<file path="src/rtl/btn_debounce_pkg.sv">
// Shared state encoding for the push-button debouncer.
// The four codes fill the 2-bit space; WAIT states differ from stable states in exactly one bit.
package btn_debounce_pkg;

  localparam int STATE_W = 2;

  typedef enum logic [STATE_W-1:0] {
    S_LOW    = 2'b00,
    S_WAIT_H = 2'b01,
    S_HIGH   = 2'b11,
    S_WAIT_L = 2'b10
  } state_t;

  function automatic logic is_wait(input state_t s);
    return (s == S_WAIT_H) || (s == S_WAIT_L);
  endfunction

endpackage

</file>
<file path="src/rtl/btn_debouncer_if.sv">
// Button-side bundle: raw level in, debounced level, edge strobes and busy out.
// slave is the debouncer; master is whoever drives the button and consumes the result.
interface btn_debouncer_if;
  logic btn_raw;
  logic btn_db;
  logic btn_rise;
  logic btn_fall;
  logic busy;

  modport master (
    output btn_raw,
    input  btn_db,
    input  btn_rise,
    input  btn_fall,
    input  busy
  );

  modport slave (
    input  btn_raw,
    output btn_db,
    output btn_rise,
    output btn_fall,
    output busy
  );
endinterface

</file>
<file path="src/rtl/btn_debouncer_sync_ff_chain.sv">
// Metastability synchroniser: STAGES-deep flop chain, q lags d by STAGES clocks.
// Free-running, no flow control; reset clears every stage.
module sync_ff_chain #(
  parameter int WIDTH  = 1,
  parameter int STAGES = 2
) (
  input  logic             clk,
  input  logic             reset,
  input  logic [WIDTH-1:0] d,
  output logic [WIDTH-1:0] q
);

  logic [WIDTH-1:0] chain_q [STAGES];
  logic [WIDTH-1:0] chain_d [STAGES];

  always_comb begin
    chain_d[0] = d;
    for (int i = 1; i < STAGES; i++) begin
      chain_d[i] = chain_q[i-1];
    end
  end

  always_ff @(posedge clk or posedge reset) begin
    if (reset) begin
      chain_q <= '{default: '0};
    end else begin
      chain_q <= chain_d;
    end
  end

  assign q = chain_q[STAGES-1];

endmodule

</file>
<file path="src/rtl/btn_debouncer.sv">
// Debounces a raw button: synchroniser then counter-qualified 4-state FSM, all outputs registered.
// A new level is accepted SYNC_STAGES+STABLE_CYCLES clocks after it settles; no backpressure.
module btn_debouncer
  import btn_debounce_pkg::*;
#(
  parameter int SYNC_STAGES   = 2,
  parameter int STABLE_CYCLES = 1000
) (
  input  logic            clk,
  input  logic            reset,
  btn_debouncer_if.slave  db_if
);

  localparam int               CNT_W    = $clog2(STABLE_CYCLES + 1);
  localparam logic [CNT_W-1:0] CNT_LAST = CNT_W'(STABLE_CYCLES - 1);
  localparam logic [CNT_W-1:0] CNT_ONE  = CNT_W'(1);

  logic             sync_in;
  state_t           state_q, state_d;
  logic [CNT_W-1:0] cnt_q, cnt_d;
  logic             db_q, db_d;
  logic             rise_q, rise_d;
  logic             fall_q, fall_d;
  logic             busy_q, busy_d;

  sync_ff_chain #(
    .WIDTH  (1),
    .STAGES (SYNC_STAGES)
  ) u_sync (
    .clk   (clk),
    .reset (reset),
    .d     (db_if.btn_raw),
    .q     (sync_in)
  );

  always_comb begin
    state_d = state_q;
    cnt_d   = cnt_q;
    db_d    = db_q;
    rise_d  = 1'b0;
    fall_d  = 1'b0;
    case (state_q)
      S_LOW: begin
        if (sync_in) begin
          state_d = S_WAIT_H;
          cnt_d   = '0;
        end
      end
      // Any reversal while qualifying drops back with no credit kept.
      S_WAIT_H: begin
        if (!sync_in) begin
          state_d = S_LOW;
        end else if (cnt_q == CNT_LAST) begin
          state_d = S_HIGH;
          db_d    = 1'b1;
          rise_d  = 1'b1;
        end else begin
          cnt_d = cnt_q + CNT_ONE;
        end
      end
      S_HIGH: begin
        if (!sync_in) begin
          state_d = S_WAIT_L;
          cnt_d   = '0;
        end
      end
      S_WAIT_L: begin
        if (sync_in) begin
          state_d = S_HIGH;
        end else if (cnt_q == CNT_LAST) begin
          state_d = S_LOW;
          db_d    = 1'b0;
          fall_d  = 1'b1;
        end else begin
          cnt_d = cnt_q + CNT_ONE;
        end
      end
      default: begin
        state_d = S_LOW;
        cnt_d   = '0;
        db_d    = 1'b0;
      end
    endcase
    // busy is registered off the next state so it lines up with state_q.
    busy_d = is_wait(state_d);
  end

  always_ff @(posedge clk or posedge reset) begin
    if (reset) begin
      state_q <= S_LOW;
      cnt_q   <= '0;
      db_q    <= 1'b0;
      rise_q  <= 1'b0;
      fall_q  <= 1'b0;
      busy_q  <= 1'b0;
    end else begin
      state_q <= state_d;
      cnt_q   <= cnt_d;
      db_q    <= db_d;
      rise_q  <= rise_d;
      fall_q  <= fall_d;
      busy_q  <= busy_d;
    end
  end

  assign db_if.btn_db   = db_q;
  assign db_if.btn_rise = rise_q;
  assign db_if.btn_fall = fall_q;
  assign db_if.busy     = busy_q;

endmodule

</file>
<file path="src/flat_wrapper.sv">
// flat-port wrapper written by rule: the top's interface ports become plain ports
module btn_debouncer_flat import btn_debounce_pkg::*;
#(
  parameter int SYNC_STAGES   = 2,
  parameter int STABLE_CYCLES = 1000
)
  (clk, reset, db_if_btn_raw, db_if_btn_db, db_if_btn_rise, db_if_btn_fall, db_if_busy);
  btn_debouncer_if db_if_i ();
  input  logic clk;
  input  logic reset;
  input wire logic [$bits(db_if_i.btn_raw)-1:0] db_if_btn_raw;
  output wire logic [$bits(db_if_i.btn_db)-1:0] db_if_btn_db;
  output wire logic [$bits(db_if_i.btn_rise)-1:0] db_if_btn_rise;
  output wire logic [$bits(db_if_i.btn_fall)-1:0] db_if_btn_fall;
  output wire logic [$bits(db_if_i.busy)-1:0] db_if_busy;
  assign db_if_i.btn_raw = db_if_btn_raw;
  assign db_if_btn_db = db_if_i.btn_db;
  assign db_if_btn_rise = db_if_i.btn_rise;
  assign db_if_btn_fall = db_if_i.btn_fall;
  assign db_if_busy = db_if_i.busy;
  btn_debouncer #(.SYNC_STAGES(SYNC_STAGES), .STABLE_CYCLES(STABLE_CYCLES)) u_core (.clk(clk), .reset(reset), .db_if(db_if_i));
endmodule
</file>
<file path="config.mk">
export PLATFORM = ihp-sg13g2
export DESIGN_NAME = btn_debouncer_flat
export DESIGN_NICKNAME = d
export VERILOG_FILES = /design/src/rtl/btn_debounce_pkg.sv /design/src/rtl/btn_debouncer_if.sv /design/src/rtl/btn_debouncer_sync_ff_chain.sv /design/src/rtl/btn_debouncer.sv /design/src/flat_wrapper.sv
export SDC_FILE = /design/constraint.sdc
export NUM_CORES = 1
export LEC_CHECK = 0
export BUFFER_PORTS_ARGS = -buffer_cell sg13g2_buf_2
export CAP_MARGIN = 10
export CELL_PAD_IN_SITES_DETAIL_PLACEMENT = 1
export CELL_PAD_IN_SITES_GLOBAL_PLACEMENT = 1
export CORE_AREA = 18 18 81 84
export DETAILED_ROUTE_END_ITERATION = 16
export DIE_AREA = 0 0 99 102
export PLACE_DENSITY = 0.77
export SLEW_MARGIN = 0
export SYNTH_ARGS = -nofsm -noshare
export SYNTH_HDL_FRONTEND = slang
export SYNTH_HIERARCHICAL = 1
export SYNTH_SLANG_ARGS = --single-unit
</file>
<file path="constraint.sdc">
create_clock -name clk -period 2.5 [get_ports clk]
set_clock_uncertainty 0.15 [all_clocks]
set_input_delay 0.25 -clock clk [delete_from_list [all_inputs] [get_ports clk]]
set_output_delay 0.25 -clock clk [all_outputs]
set_load 0.1 [all_outputs]
</file>
Yosys cells after proc, flatten, opt, wreduce, memory -nomap -nowiden
Index checks and enable logic that the tools add are counted.
Widths: inputs -> output; s select.
{"block": "op_classes", "mux": 23, "reduce_logical": 5, "n_addsub": 1, "eq_ne": 12}
{"cell": "$mux 10", "count": 5}
{"cell": "$pmux 10 s4", "count": 1}
{"cell": "$mux 2", "count": 6}
{"cell": "$add 10x1->10 const B", "count": 1}
{"cell": "$eq 10x10->1 const B", "count": 1}
{"cell": "$mux 1", "count": 9}
{"cell": "$ne 2x2->1 const B", "count": 4}
{"cell": "$pmux 2 s4", "count": 1}
{"cell": "$eq 2x2->1 const B", "count": 3}
{"cell": "$reduce_and 5->1", "count": 1}
{"cell": "$eq 2x1->1 const B", "count": 2}
{"cell": "$ne 2x1->1 const B", "count": 2}
{"cell": "$reduce_and 4->1", "count": 1}
{"cell": "$logic_not 2->1", "count": 1}
{"cell": "$pmux 1 s2", "count": 1}
{"cell": "$reduce_bool 2->1", "count": 1}
{"cell": "$logic_or 1x1->1", "count": 1}
{"block": "word_totals", "ff_bits": 18, "in_bits": 3}

Longest topological paths before layout
Gate-level depths: netlist of the first run.
{"block": "depth", "depth_word": 6, "depth_mapped": 6, "depth_no_buf": 4}

By module
Netlist of the first run, hierarchy kept.
{"module": "btn_debouncer", "cells_each": 89, "area_each_um2": 1511.4, "n_inst": 1}
{"module": "sync_ff_chain", "cells_each": 3, "area_each_um2": 105.2, "n_inst": 1}

Worst setup path after synthesis of the first run
No wires, ideal clock.
{"block": "synth_path", "kind": "flip-flop to flip-flop", "from": "register u_core.cnt_q[6]", "to": "register u_core.db_q (netlist: u_core/db_if.btn_db)", "setup_ps": 128, "path_slack_ps": 1375, "stages_incl_launch_ff": 5, "arrival_time_ps": 847, "n_path_buf": 0, "period_less_slack_ps": 1125, "cell_sequence": "dfrbpq_1 nand4_1 nor4_2 a21oi_1 nor3_2"}
{"block": "synth_via", "elab_chain_cells": 3, "elab_cells_between_ends": 4}
{"item": "start: declaration", "line_no": "btn_debouncer.sv:20", "rtl": "logic [CNT_W-1:0] cnt_q, cnt_d;"}
{"item": "start signal: assignment", "line_no": "btn_debouncer.sv:98", "rtl": "cnt_q <= cnt_d;"}
{"item": "$eq 10x10->1 *", "line_no": "btn_debouncer.sv:53, btn_debouncer.sv:70"}
{"item": "$ne 2x1->1 (no source line)"}
{"item": "$reduce_and 5->1 (no source line) *"}
{"item": "end signal: assignment", "line_no": "btn_debouncer.sv:92", "rtl": "db_q <= 1'b0;"}
{"item": "end signal: assignment", "line_no": "btn_debouncer.sv:99", "rtl": "db_q <= db_d;"}
{"item": "end: declaration", "line_no": "btn_debouncer.sv:21", "rtl": "logic db_q, db_d;"}
Mark *: on every way between the ends. The rest lies on a longest branch, timed or not.
A chain may end at the register's enable or synchronous reset.

Worst setup path after layout of the first run
{"block": "layout_path", "from": "register u_core.cnt_q[5]", "to": "register u_core.db_q (netlist: u_core/db_if.btn_db)"}
Same word-level chain as after synthesis.

==> results of run 1 <==
worst max-delay path: stages (launching register included):
cell,delay (ns)
dfrbpq_1,0.24
nand4_1,0.21
nor4_2,0.33
a21oi_1,0.15
nor3_2,0.09
worst max path at each step:
stage	endpoint	cells past startpoint	start	slack, ns
final	u_core/db_if.btn_db	4	u_core/cnt_q[5]	1.21
after floorplan	u_core/db_if.btn_db	4	u_core/cnt_q[6]	1.38
after CTS	u_core/db_if.btn_db	4	u_core/cnt_q[5]	1.18
after global placement	u_core/db_if.btn_db	4	u_core/cnt_q[6]	1.24
after detailed placement	u_core/db_if.btn_db	4	u_core/cnt_q[5]	1.23
after global routing	u_core/db_if.btn_db	4	u_core/cnt_q[5]	1.07
registers in the layout, summed over array words and instances (netlist names):
signal,cells
u_core/cnt_q,10
u_core/state_q,2
u_core/db_if.btn_db,1
u_core/db_if.btn_fall,1
u_core/db_if.btn_rise,1
u_core/db_if.busy,1
u_core/u_sync/chain_d,1
u_core/u_sync/q,1
routing by layer:
metal | share of wire (%) | vias up | wire length [µm] | track usage (%)
Metal2 | 54 | 292 | 1248 | 10.01
Metal4 | 2.3 | 0 | 53 | 0
Metal5 | 0 | - | 0 | 0
Metal1 | - | 361 | - | -
Metal3 | 44 | 14 | 1030 | 5.797
where the power goes:
group | internal, µW | switching (µW) | total (µW)
registers | 400 | 8.87 | 409
clock network | 42.1 | 61.9 | 104
logic | 12.6 | 19.1 | 31.7
metrics by stage:
| step | hold slack (ns) | power, µW |
|---|---|---|
| floorplan | 0.03358 | 436.5 |
| global placement | 0.03637 | 444.5 |
| detailed placement | 0.03606 | 445.4 |
| CTS | 0.05245 | 548.9 |
| global route | 0.05991 | 566.4 |
| finish | 0.05029 | 544.6 |
Yosys cell counts:
master    number
dfrbpq_1      18
nor2_1        11
xnor2_1        7
nand3_1        6
nor3_1         6
nand2_1        5
o21ai_1        5
a21oi_1        4
nand2b_1       4
nand3b_1       4
and2_1         3
inv_1          3
nand4_1        3
buf_4          2
nor2b_1        2
nor4_1         2
and3_1         1
buf_2          1
inv_2          1
nor3_2         1
nor4_2         1
or3_1          1
xor2_1         1
timing repair:
item | in CTS | in global routing
hold buffers | 1 | 0
gates resized for setup | 0 | 0
hold endpoints to repair | 1 | 0
endpoints found under the setup margin | 0 | 0
area by class of cell:
class                   instances  share of cell area [%]
clock buffers                   5                   2.593
clock inverters                 2                  0.6224
inverters                       4                   1.349
multi-input cells              67                   38.49
flip-flops and latches         18                   50.41
repair buffers                 13                   6.535
kinds of logic after synthesis:
group | count (synthesis) | share of synthesized area (%)
AND/OR/NAND/NOR | 50 | 29.41
flip-flops | 18 | 54.55
AO/OA/AOI/OAI | 9 | 5.051
XOR/XNOR | 8 | 7.183
buffers and inverters | 7 | 3.816
==> reports/results.tsv, run 1 <==
stage	metric	value	unit
worst_setup_path	rrSetupSlack	1.21	ns
cts	clk_latency	0.19	ns
finish	nets	112	
detailed_routing	viasPerCell	6.119	
place	hpwlAfterDp	1.732	mm
die	num_rows	17	
place	dpl_cell_area	0.001677	mm²
worst_setup_path	arrival	1.21	ns
die	die_y	102	µm
status	outcome	finished, final reports clean	
grt	grt_max_degree	9	
power_and_ir_drop	vdd_drop_max	1.246	mV
place	place_inst	101	
synthesis	yosysUniqueCellTypes	23	
detailed_routing	drt_first_pass_iters	6	
synthesis	netlist_area	0.001617	mm²
hold_path	hp-class	flop to flop	
worst_setup_path	path_class	flop to flop	
timing	slew_headroom	87.70	%
job	cap_violations	0	
finish	antennaDiodeCount	0	
synthesis	synth_area_leaders	dfrbpq_1 (55%), xnor2_1 (6.3%), nor2_1 (4.9%), nand3_1 (3.4%), nor3_1 (3.4%)	
detailed_routing	num_vias	667	
cts	path_clk_slew	0.06	ns
grt	overflow	0	
synthesis	synth_nets	95	
timing	rsz0062_at_grt	no	
cts	htree_levels	2	
finish	final_common_cell	dfrbpq_1	
hold_path	hold_depth	0	
grt	grt_pass1_vias	734	
finish	stdcell_count	109	
worst_setup_path	crit_required	2.42	ns
finish	final_util	43.62	%
timing	slew_viol_final	0	
grt	grt_pass1_wl	4.262	mm
detailed_routing	route.detailed.drc	0	
die	initial_core_util	40.32	%
finish	design_area	0.001749	mm²
power_and_ir_drop	p_per_area	311.4	mW/mm²
synthesis	synth-seq-cells	18	
finish	multi_input_area	673.1	µm²
cts	cts_root_buffer	buf_2	
die	dieArea	0.01010	mm²
cts	post-cts-setup-buffers	0	
grt	antenna_found_initial	0	
timing	finalHoldViolCount	0	
finish	layout-drive-gt1-share	12.84	%
place	gp_congestion	0.4722	
timing	setup_viol	0	
place	place_worst_setup_slack	1.227	ns
cts	clock_sinks	18	
synthesis	syn_area_per_cell	17.57	µm²
worst_setup_path	reg2reg_from	u_core/cnt_q[5]	
cts	cts_buffer_depth	2	
grt	track_usage	3.849	%
worst_setup_path	cp-start-kind	flop	
cts	cts_buffers	5	
finish	seqCellArea	881.8	µm²
detailed_routing	wl_per_cell	21.39	µm
detailed_routing	ant_nets	0	
timing	finalCritPeriodShare	51.75	%
finish	fillers	282	
timing	fin_crit	1.294	ns
worst_setup_path	r2r_cells	4	
die	n_tap_cell	0	
die	dieWidth	99	µm
synthesis	synth_top_cell_area_share	54.55	%
timing	worst_pin_slew	0.3084	ns
power_and_ir_drop	leakage	0.1362	µW
synthesis	yosysTopAreaCell	dfrbpq_1	
synthesis	yosys_warnings	5	
timing	setup_tns	0	ns
worst_setup_path	end_kind	flop	
worst_setup_path	r2r-end	u_core/db_if.btn_db	
finish	area_growth	8.193	%
hold_path	holdPathEnd	u_core/u_sync/q	
cts	cts_tree	done	
place	io_buffers	6	
detailed_routing	drt-initial-drc-count	30	
timing	max_freq	773.0	MHz
die	core_area	0.004010	mm²
synthesis	netlist_instances	92	
detailed_routing	wirelength	2.332	mm
worst_setup_path	critPathMaxFanout	7	
timing	drv_fanout	0	
hold_path	worstHoldStart	u_core/u_sync/chain_d[0]	
timing	final.setup.worst_slack	1.206	ns
synthesis	synth_seq_area_share	54.55	%
finish	layout_common_cells	dfrbpq_1 (18), buf_2 (11), nor2_1 (11), xnor2_1 (7)	
die	pin_count	7	
Power figures use the tool's default switching activity.
==> inputs of run 2 (changes only) <==
--- a/config.mk
+++ b/config.mk
@@ -5,6 +5,7 @@
 export SDC_FILE = /design/constraint.sdc
 export NUM_CORES = 1
 export LEC_CHECK = 0
+export ABC_AREA = 1
 export BUFFER_PORTS_ARGS = -buffer_cell sg13g2_buf_2
 export CAP_MARGIN = 10
 export CELL_PAD_IN_SITES_DETAIL_PLACEMENT = 1
@@ -12,7 +13,7 @@
 export CORE_AREA = 18 18 81 84
 export DETAILED_ROUTE_END_ITERATION = 16
 export DIE_AREA = 0 0 99 102
-export PLACE_DENSITY = 0.77
+export PLACE_DENSITY = 0.76
 export SLEW_MARGIN = 0
 export SYNTH_ARGS = -nofsm -noshare
 export SYNTH_HDL_FRONTEND = slang
==> constraint.sdc (replaced) <==
create_clock -name clk -period 1.36 [get_ports clk]
set_clock_uncertainty 0.15 [all_clocks]
set_input_delay 0.136 -clock clk [delete_from_list [all_inputs] [get_ports clk]]
set_output_delay 0.136 -clock clk [all_outputs]
set_load 0.1 [all_outputs]
==> reports/results.tsv, run 2 <==
stage	metric	value	unit
synthesis	synth_nets	100	
cts	htree_levels	2	
synthesis	synth-main-ff-cell	dfrbpq_1	
finish	fillers	292	
hold_path	worstHoldStart	u_core/u_sync/chain_d[0]	
detailed_routing	route.detailed.drc	0	
cts	clk_latency	0.19	ns
finish	largest_reg_flops	10	
power_and_ir_drop	vdd_drop_max	3.005	mV
synthesis	synth-seq-cells	18	
synthesis	yosys_warnings	5	
die	dieWidth	99	µm
synthesis	yosysTopAreaCell	dfrbpq_1	
worst_setup_path	max_stage_delay	0.21	ns
worst_setup_path	arrival	1.17	ns
detailed_routing	num_vias	694	
timing	holdWs	0.05761	ns
worst_setup_path	crit_required	1.27	ns
synthesis	synth_top_cell_area_share	56.51	%
grt	grt_busiest_layer	Metal2	
worst_setup_path	critPathTopFamily	simple AND/OR/NAND/NOR gates	
grt	grt_pass1_wl	4.363	mm
finish	area_growth	14.53	%
die	core_area	0.004010	mm²
place	gp_congestion	0.4706	
worst_setup_path	crit_slowest_cell	dfrbpq_1	
power_and_ir_drop	switching_share	18.46	%
grt	overflow	0	
power_and_ir_drop	sequentialPowerShare	73.3	%
grt	use_metal2	11.71	%
die	num_rows	17	
finish	nets	123	
timing	finalCritPeriodShare	92.21	%
timing	max_freq	797.4	MHz
place	io_buffers	6	
timing	slew_viol_final	0	
worst_setup_path	r2r_cells	11	
power_and_ir_drop	power.switching	200.3	µW
power_and_ir_drop	internal_power	884.3	µW
detailed_routing	viasPerCell	5.783	
grt	grtUsagemetal3	5.537	%
hold_path	hp-class	flop to flop	
place	dpl_cell_area	0.001638	mm²
power_and_ir_drop	pwr-share-comb	8.8	%
place	hpwlAfterDp	1.971	mm
detailed_routing	wl_per_cell	22.11	µm
job	cap_violations	0	
worst_setup_path	path_class	flop to flop	
timing	fin_crit	1.254	ns
worst_setup_path	rrSetupSlack	0.11	ns
finish	layout-drive-gt1-share	21.67	%
hold_path	hold_depth	0	
grt	track_usage	4.151	%
timing	setup_tns	0	ns
detailed_routing	drt_first_pass_iters	4	
power_and_ir_drop	power.share.clock	17.9	%
timing	slew_headroom	91.08	%
timing	finalHoldViolCount	0	
cts	cts_buffer_depth	2	
synthesis	synth_area_leaders	dfrbpq_1 (57%), nand2_1 (7.9%), inv_1 (5.2%), nand3_1 (4.7%), nor2_1 (3.7%)	
worst_setup_path	path_buf_inv	2	
worst_setup_path	reg2reg_from	u_core/cnt_q[4]	
die	pin_count	7	
grt	globalRoutemetal4Util	0	%
synthesis	netlist_instances	97	
detailed_routing	wirelength	2.653	mm
worst_setup_path	critPathMaxFanout	4	
cts	cts_root_buffer	buf_2	
cts	path_clk_slew	0.06	ns
worst_setup_path	crit_chain	inv_1 > nand2_1 > nor2_1 > nand3_1 > buf_4 > nand2_1 > nand2_2 > nand2_1 > nor2_2 > nor2_1 > nor2_1	
finish	reg_top3	u_core/cnt_q: 10 flops, u_core/state_q: 2 flops	
detailed_routing	drt-initial-drc-count	22	
worst_setup_path	end_kind	flop	
timing	worst_pin_slew	0.2237	ns
die	die_y	102	µm
cts	cts_tree	done	
grt	grt_pass1_vias	713	
grt	antenna_found_initial	0	
die	dieArea	0.01010	mm²
finish	design_area	0.001787	mm²
cts	cts_buffers	5	
timing	drv_fanout	0	
die	initial_core_util	38.91	%
grt	grt_max_degree	9	
hold_path	holdPathEnd	u_core/u_sync/q	
power_and_ir_drop	p_per_area	607.0	mW/mm²
synthesis	ys_top_cells_by_count	dfrbpq_1 (18), nand2_1 (17), inv_1 (15), nand3_1 (8), nor2_1 (8)	
synthesis	synth_seq_area_share	56.51	%
status	outcome	finished, final reports clean	
detailed_routing	ant_nets	0	
synthesis	syn_area_per_cell	16.09	µm²
power_and_ir_drop	leakage	0.1328	µW
timing	setup_viol	0	
die	n_tap_cell	0	
power_and_ir_drop	total_power	1085	µW
synthesis	netlist_area	0.001560	mm²
cts	clock_sinks	18	
finish	layout_common_cells	inv_1 (17), nand2_1 (17), dfrbpq_1 (17), buf_2 (13), nand3_1 (8)	
finish	top_register	u_core/cnt_q	
worst_setup_path	r2r-end	u_core/cnt_q[4]	
finish	antennaDiodeCount	0	
synthesis	yosysUniqueCellTypes	20	
synthesis	post-synth-top-count-cell	dfrbpq_1	
worst_setup_path	cp-start-kind	flop	
==> run 2: through the flow <==
step | utilization, % | std cells | setup WS [ns]
global route | 44.57 | 120 | -0.01720
global placement | 40.86 | 107 | 0.03707
floorplan | - | 97 | 0.2540
CTS | 43.08 | 116 | 0.01105
finish | 44.57 | 120 | 0.1059
detailed placement | 40.86 | 107 | 0.03565
==> run 2: cell families (layout without fill, tap and decap cells) <==
group / after synthesis / count (layout) / share of synthesized area (%)
and+or+nand+nor: 45 / 45 / 25.23
xor gates and xnor gates: 4 / 4 / 3.721
DFF: 18 / 18 / 56.51
AOI/OAI and AO/OA: 12 / 12 / 7.442
buffers and inverters: 18 / 41 / 7.093
==> run 2: per-layer routing <==
layer   vias to the layer above  wire [µm]
Metal1                      364          -
Metal2                      321       1624
Metal3                        9        954
Metal4                        0         74
Metal5                        -          0
==> run 2: cell type report <==
| class | count | area [µm²] | area share [%] |
|---|---|---|---|
| Clock buffer | 5 | 45.36 | 2.538 |
| Timing Repair Buffer | 17 | 163.3 | 9.137 |
| Inverter | 17 | 96.16 | 5.381 |
| Sequential cell | 18 | 883.6 | 49.44 |
| Clock inverter | 2 | 10.89 | 0.6091 |
| Multi-Input combinational cell | 61 | 587.9 | 32.89 |
==> run 2: worst max path at each step <==
stage	start	endpoint	slack (ns)	depth (start not counted)
6_report	u_core/cnt_q[4]	u_core/cnt_q[4]	0.11	11
5_1_grt	u_core/cnt_q[6]	u_core/cnt_q[4]	-0.02	10
4_1_cts	u_core/cnt_q[0]	u_core/cnt_q[9]	0.01	7
3_5_place_dp	u_core/cnt_q[0]	u_core/cnt_q[7]	0.04	8
3_3_place_gp	u_core/cnt_q[0]	u_core/cnt_q[3]	0.04	8
2_1_floorplan	u_core/cnt_q[0]	u_core/cnt_q[9]	0.25	10
==> run 2: repair_timing <==
item | 4_1_cts | 5_1_grt
endpoints found under the hold margin | 3 | 0
endpoints found under the setup margin | 0 | 12
hold buffers | 2 | 0
resized for setup | 0 | 6
setup buffers | 0 | 4
==> run 2: power by group through the flow <==
stage / clock network [µW] / logic, µW / registers [µW]
final: 194 / 95.3 / 796
after global routing: 227 / 107 / 800
after CTS: 203 / 88.5 / 794
after detailed placement: 0 / 84.0 / 806
after global placement: 0 / 83.9 / 806
after floorplan: 0 / 59.7 / 805
==> inputs of run 3 (changes only) <==
--- a/config.mk
+++ b/config.mk
@@ -14,6 +14,7 @@
 export DETAILED_ROUTE_END_ITERATION = 16
 export DIE_AREA = 0 0 99 102
 export PLACE_DENSITY = 0.76
+export SETUP_SLACK_MARGIN = 0.15
 export SLEW_MARGIN = 0
 export SYNTH_ARGS = -nofsm -noshare
 export SYNTH_HDL_FRONTEND = slang
==> reports/results.tsv, run 3 (same netlist as run 2, synthesis figures left out) <==
stage	metric	value	unit
place	place_inst	107	
grt	grt_max_degree	9	
die	pin_count	7	
place	io_buffers	6	
timing	rsz0062_at_grt	yes	
place	gp_congestion	0.4706	
timing	holdWs	0.05784	ns
cts	cts_tree	done	
worst_setup_path	cp-start-kind	flop	
finish	layout_common_cells	buf_1 (19), buf_2 (18), inv_1 (15), nand2_1 (10)	
cts	clk_latency	0.18	ns
finish	reg_top3	u_core/cnt_q: 10 flops, u_core/state_q: 2 flops	
worst_setup_path	r2r_cells	10	
worst_setup_path	crit_start	u_core/cnt_q[4]	
grt	grt_pass1_wl	4.845	mm
die	core_area	0.004010	mm²
die	initial_core_util	38.91	%
grt	overflow	0	
die	dieWidth	99	µm
die	dieArea	0.01010	mm²
worst_setup_path	max_stage_delay	0.21	ns
worst_setup_path	crit_chain	inv_4 > nand2_2 > nor2_2 > nand3_1 > buf_2 > buf_1 > a21oi_2 > nor2_2 > nand3_1 > nor2b_2	
detailed_routing	ant_nets	0	
die	die_y	102	µm
timing	finalCritPeriodShare	90.07	%
finish	largest_reg_flops	10	
detailed_routing	num_vias	744	
worst_setup_path	rrSetupSlack	0.14	ns
cts	htree_levels	2	
detailed_routing	drt_first_pass_iters	4	
worst_setup_path	crit_required	1.28	ns
timing	drv_fanout	0	
finish	design_area	0.002001	mm²
finish	top_register	u_core/cnt_q	
finish	multi_input_area	627.8	µm²
worst_setup_path	path_class	flop to flop	
cts	cts_root_buffer	buf_2	
detailed_routing	wirelength	3.040	mm
timing	slew_viol_final	0	
timing	final.setup.worst_slack	0.1351	ns
place	place_worst_setup_slack	0.03565	ns
die	num_rows	17	
timing	finalHoldViolCount	0	
cts	clock_sinks	18	
hold_path	hp-class	flop to flop	
grt	track_usage	4.589	%
worst_setup_path	arrival	1.14	ns
finish	antennaDiodeCount	0	
grt	grt_pass1_vias	765	
timing	setup_viol	0	
finish	final_common_cell	buf_1	
finish	nets	141	
worst_setup_path	reg2reg_from	u_core/cnt_q[4]	
timing	fin_crit	1.225	ns
worst_setup_path	crit_slowest_cell	dfrbpq_2	
finish	area_growth	28.26	%
place	dpl_cell_area	0.001638	mm²
cts	cts_buffer_depth	2	
worst_setup_path	end_kind	flop	
worst_setup_path	worstSetupEndpoint	u_core/cnt_q[9]	
die	n_tap_cell	0	
detailed_routing	drt-initial-drc-count	46	
grt	antenna_found_initial	0	
status	outcome	finished, final reports clean	
cts	path_clk_slew	0.06	ns
power_and_ir_drop	leakage	0.1197	µW
cts	cts_buffers	5	
timing	slew_headroom	91.48	%
finish	stdcell_count	138	
power_and_ir_drop	vdd_drop_max	2.944	mV
detailed_routing	route.detailed.drc	0	
timing	setup_tns	0	ns
timing	max_freq	816.4	MHz
worst_setup_path	r2r-end	u_core/cnt_q[9]	
worst_setup_path	critPathMaxFanout	3	
finish	layout-drive-gt1-share	36.96	%
timing	worst_pin_slew	0.2136	ns
job	cap_violations	0	
finish	fillers	286	
finish	seqCellArea	898.1	µm²
detailed_routing	wl_per_cell	22.03	µm
detailed_routing	viasPerCell	5.391	
power_and_ir_drop	p_per_area	563.7	mW/mm²
place	hpwlAfterDp	1.971	mm
run 3: changes by cell type in the layout (fill, tap and decap cells not counted), sizes merged:
cell | before | now
buf | 20 | 38
run 3: critical path, delay by kind of cell, from the launching register on:
kind	cells	cell delay (ns)
AOI/OAI and AO/OA	1	0.09
DFF	1	0.21
buffers and inverters	3	0.22
and+or+nand+nor	6	0.43
run 3: worst min-delay path by stage:
stage	slack (ns)	cells after the start	from	endpoint
finish	0.06	0	u_core/u_sync/chain_d[0]	u_core/u_sync/q
detailed placement	0.05	0	u_core/u_sync/chain_d[0]	u_core/u_sync/q
floorplan	0.02	0	db_if_btn_raw	u_core/u_sync/chain_d[0]
global route	0.07	0	u_core/u_sync/chain_d[0]	u_core/u_sync/q
global placement	0.04	0	u_core/u_sync/chain_d[0]	u_core/u_sync/q
CTS	0.06	0	u_core/u_sync/chain_d[0]	u_core/u_sync/q
run 3: where the power goes:
part / switching, µW / total (µW) / internal, µW
combinational: 77.7 / 136 / 57.8
clock: 115 / 192 / 77.4
sequential: 24.4 / 800 / 776
total: 217 / 1130 / 911
run 3: what timing repair did:
item | in CTS | in global routing
pin swaps | 4 | 10
resized for setup | 20 | 15
endpoints found under the setup margin | 13 | 14
cloned | 0 | 0
setup buffers | 14 | 8
hold buffers | 2 | 0
endpoints found under the hold margin | 3 | 0
run 3: metrics by stage:
step	utilization [%]	power, µW
after floorplan	-	865.2
after global placement	40.86	889.5
after detailed placement	40.86	890.3
after CTS	47.15	1122
after global routing	49.91	1180
final	49.91	1128
run 3: per-layer routing:
layer,track usage [%],wire [µm],share of wire (%)
Metal5,0,0,0
Metal2,13.49,1974,65
Metal4,0,42,1.4
Metal3,5.686,1024,34
run 3: final cells by class:
| type | count | area share [%] |
|---|---|---|
| Sequential cell | 18 | 44.88 |
| Multi-Input combinational cell | 61 | 31.37 |
| Timing Repair Buffer | 35 | 15.59 |
| Inverter | 17 | 5.349 |
| Clock buffer | 5 | 2.267 |
| Clock inverter | 2 | 0.5440 |
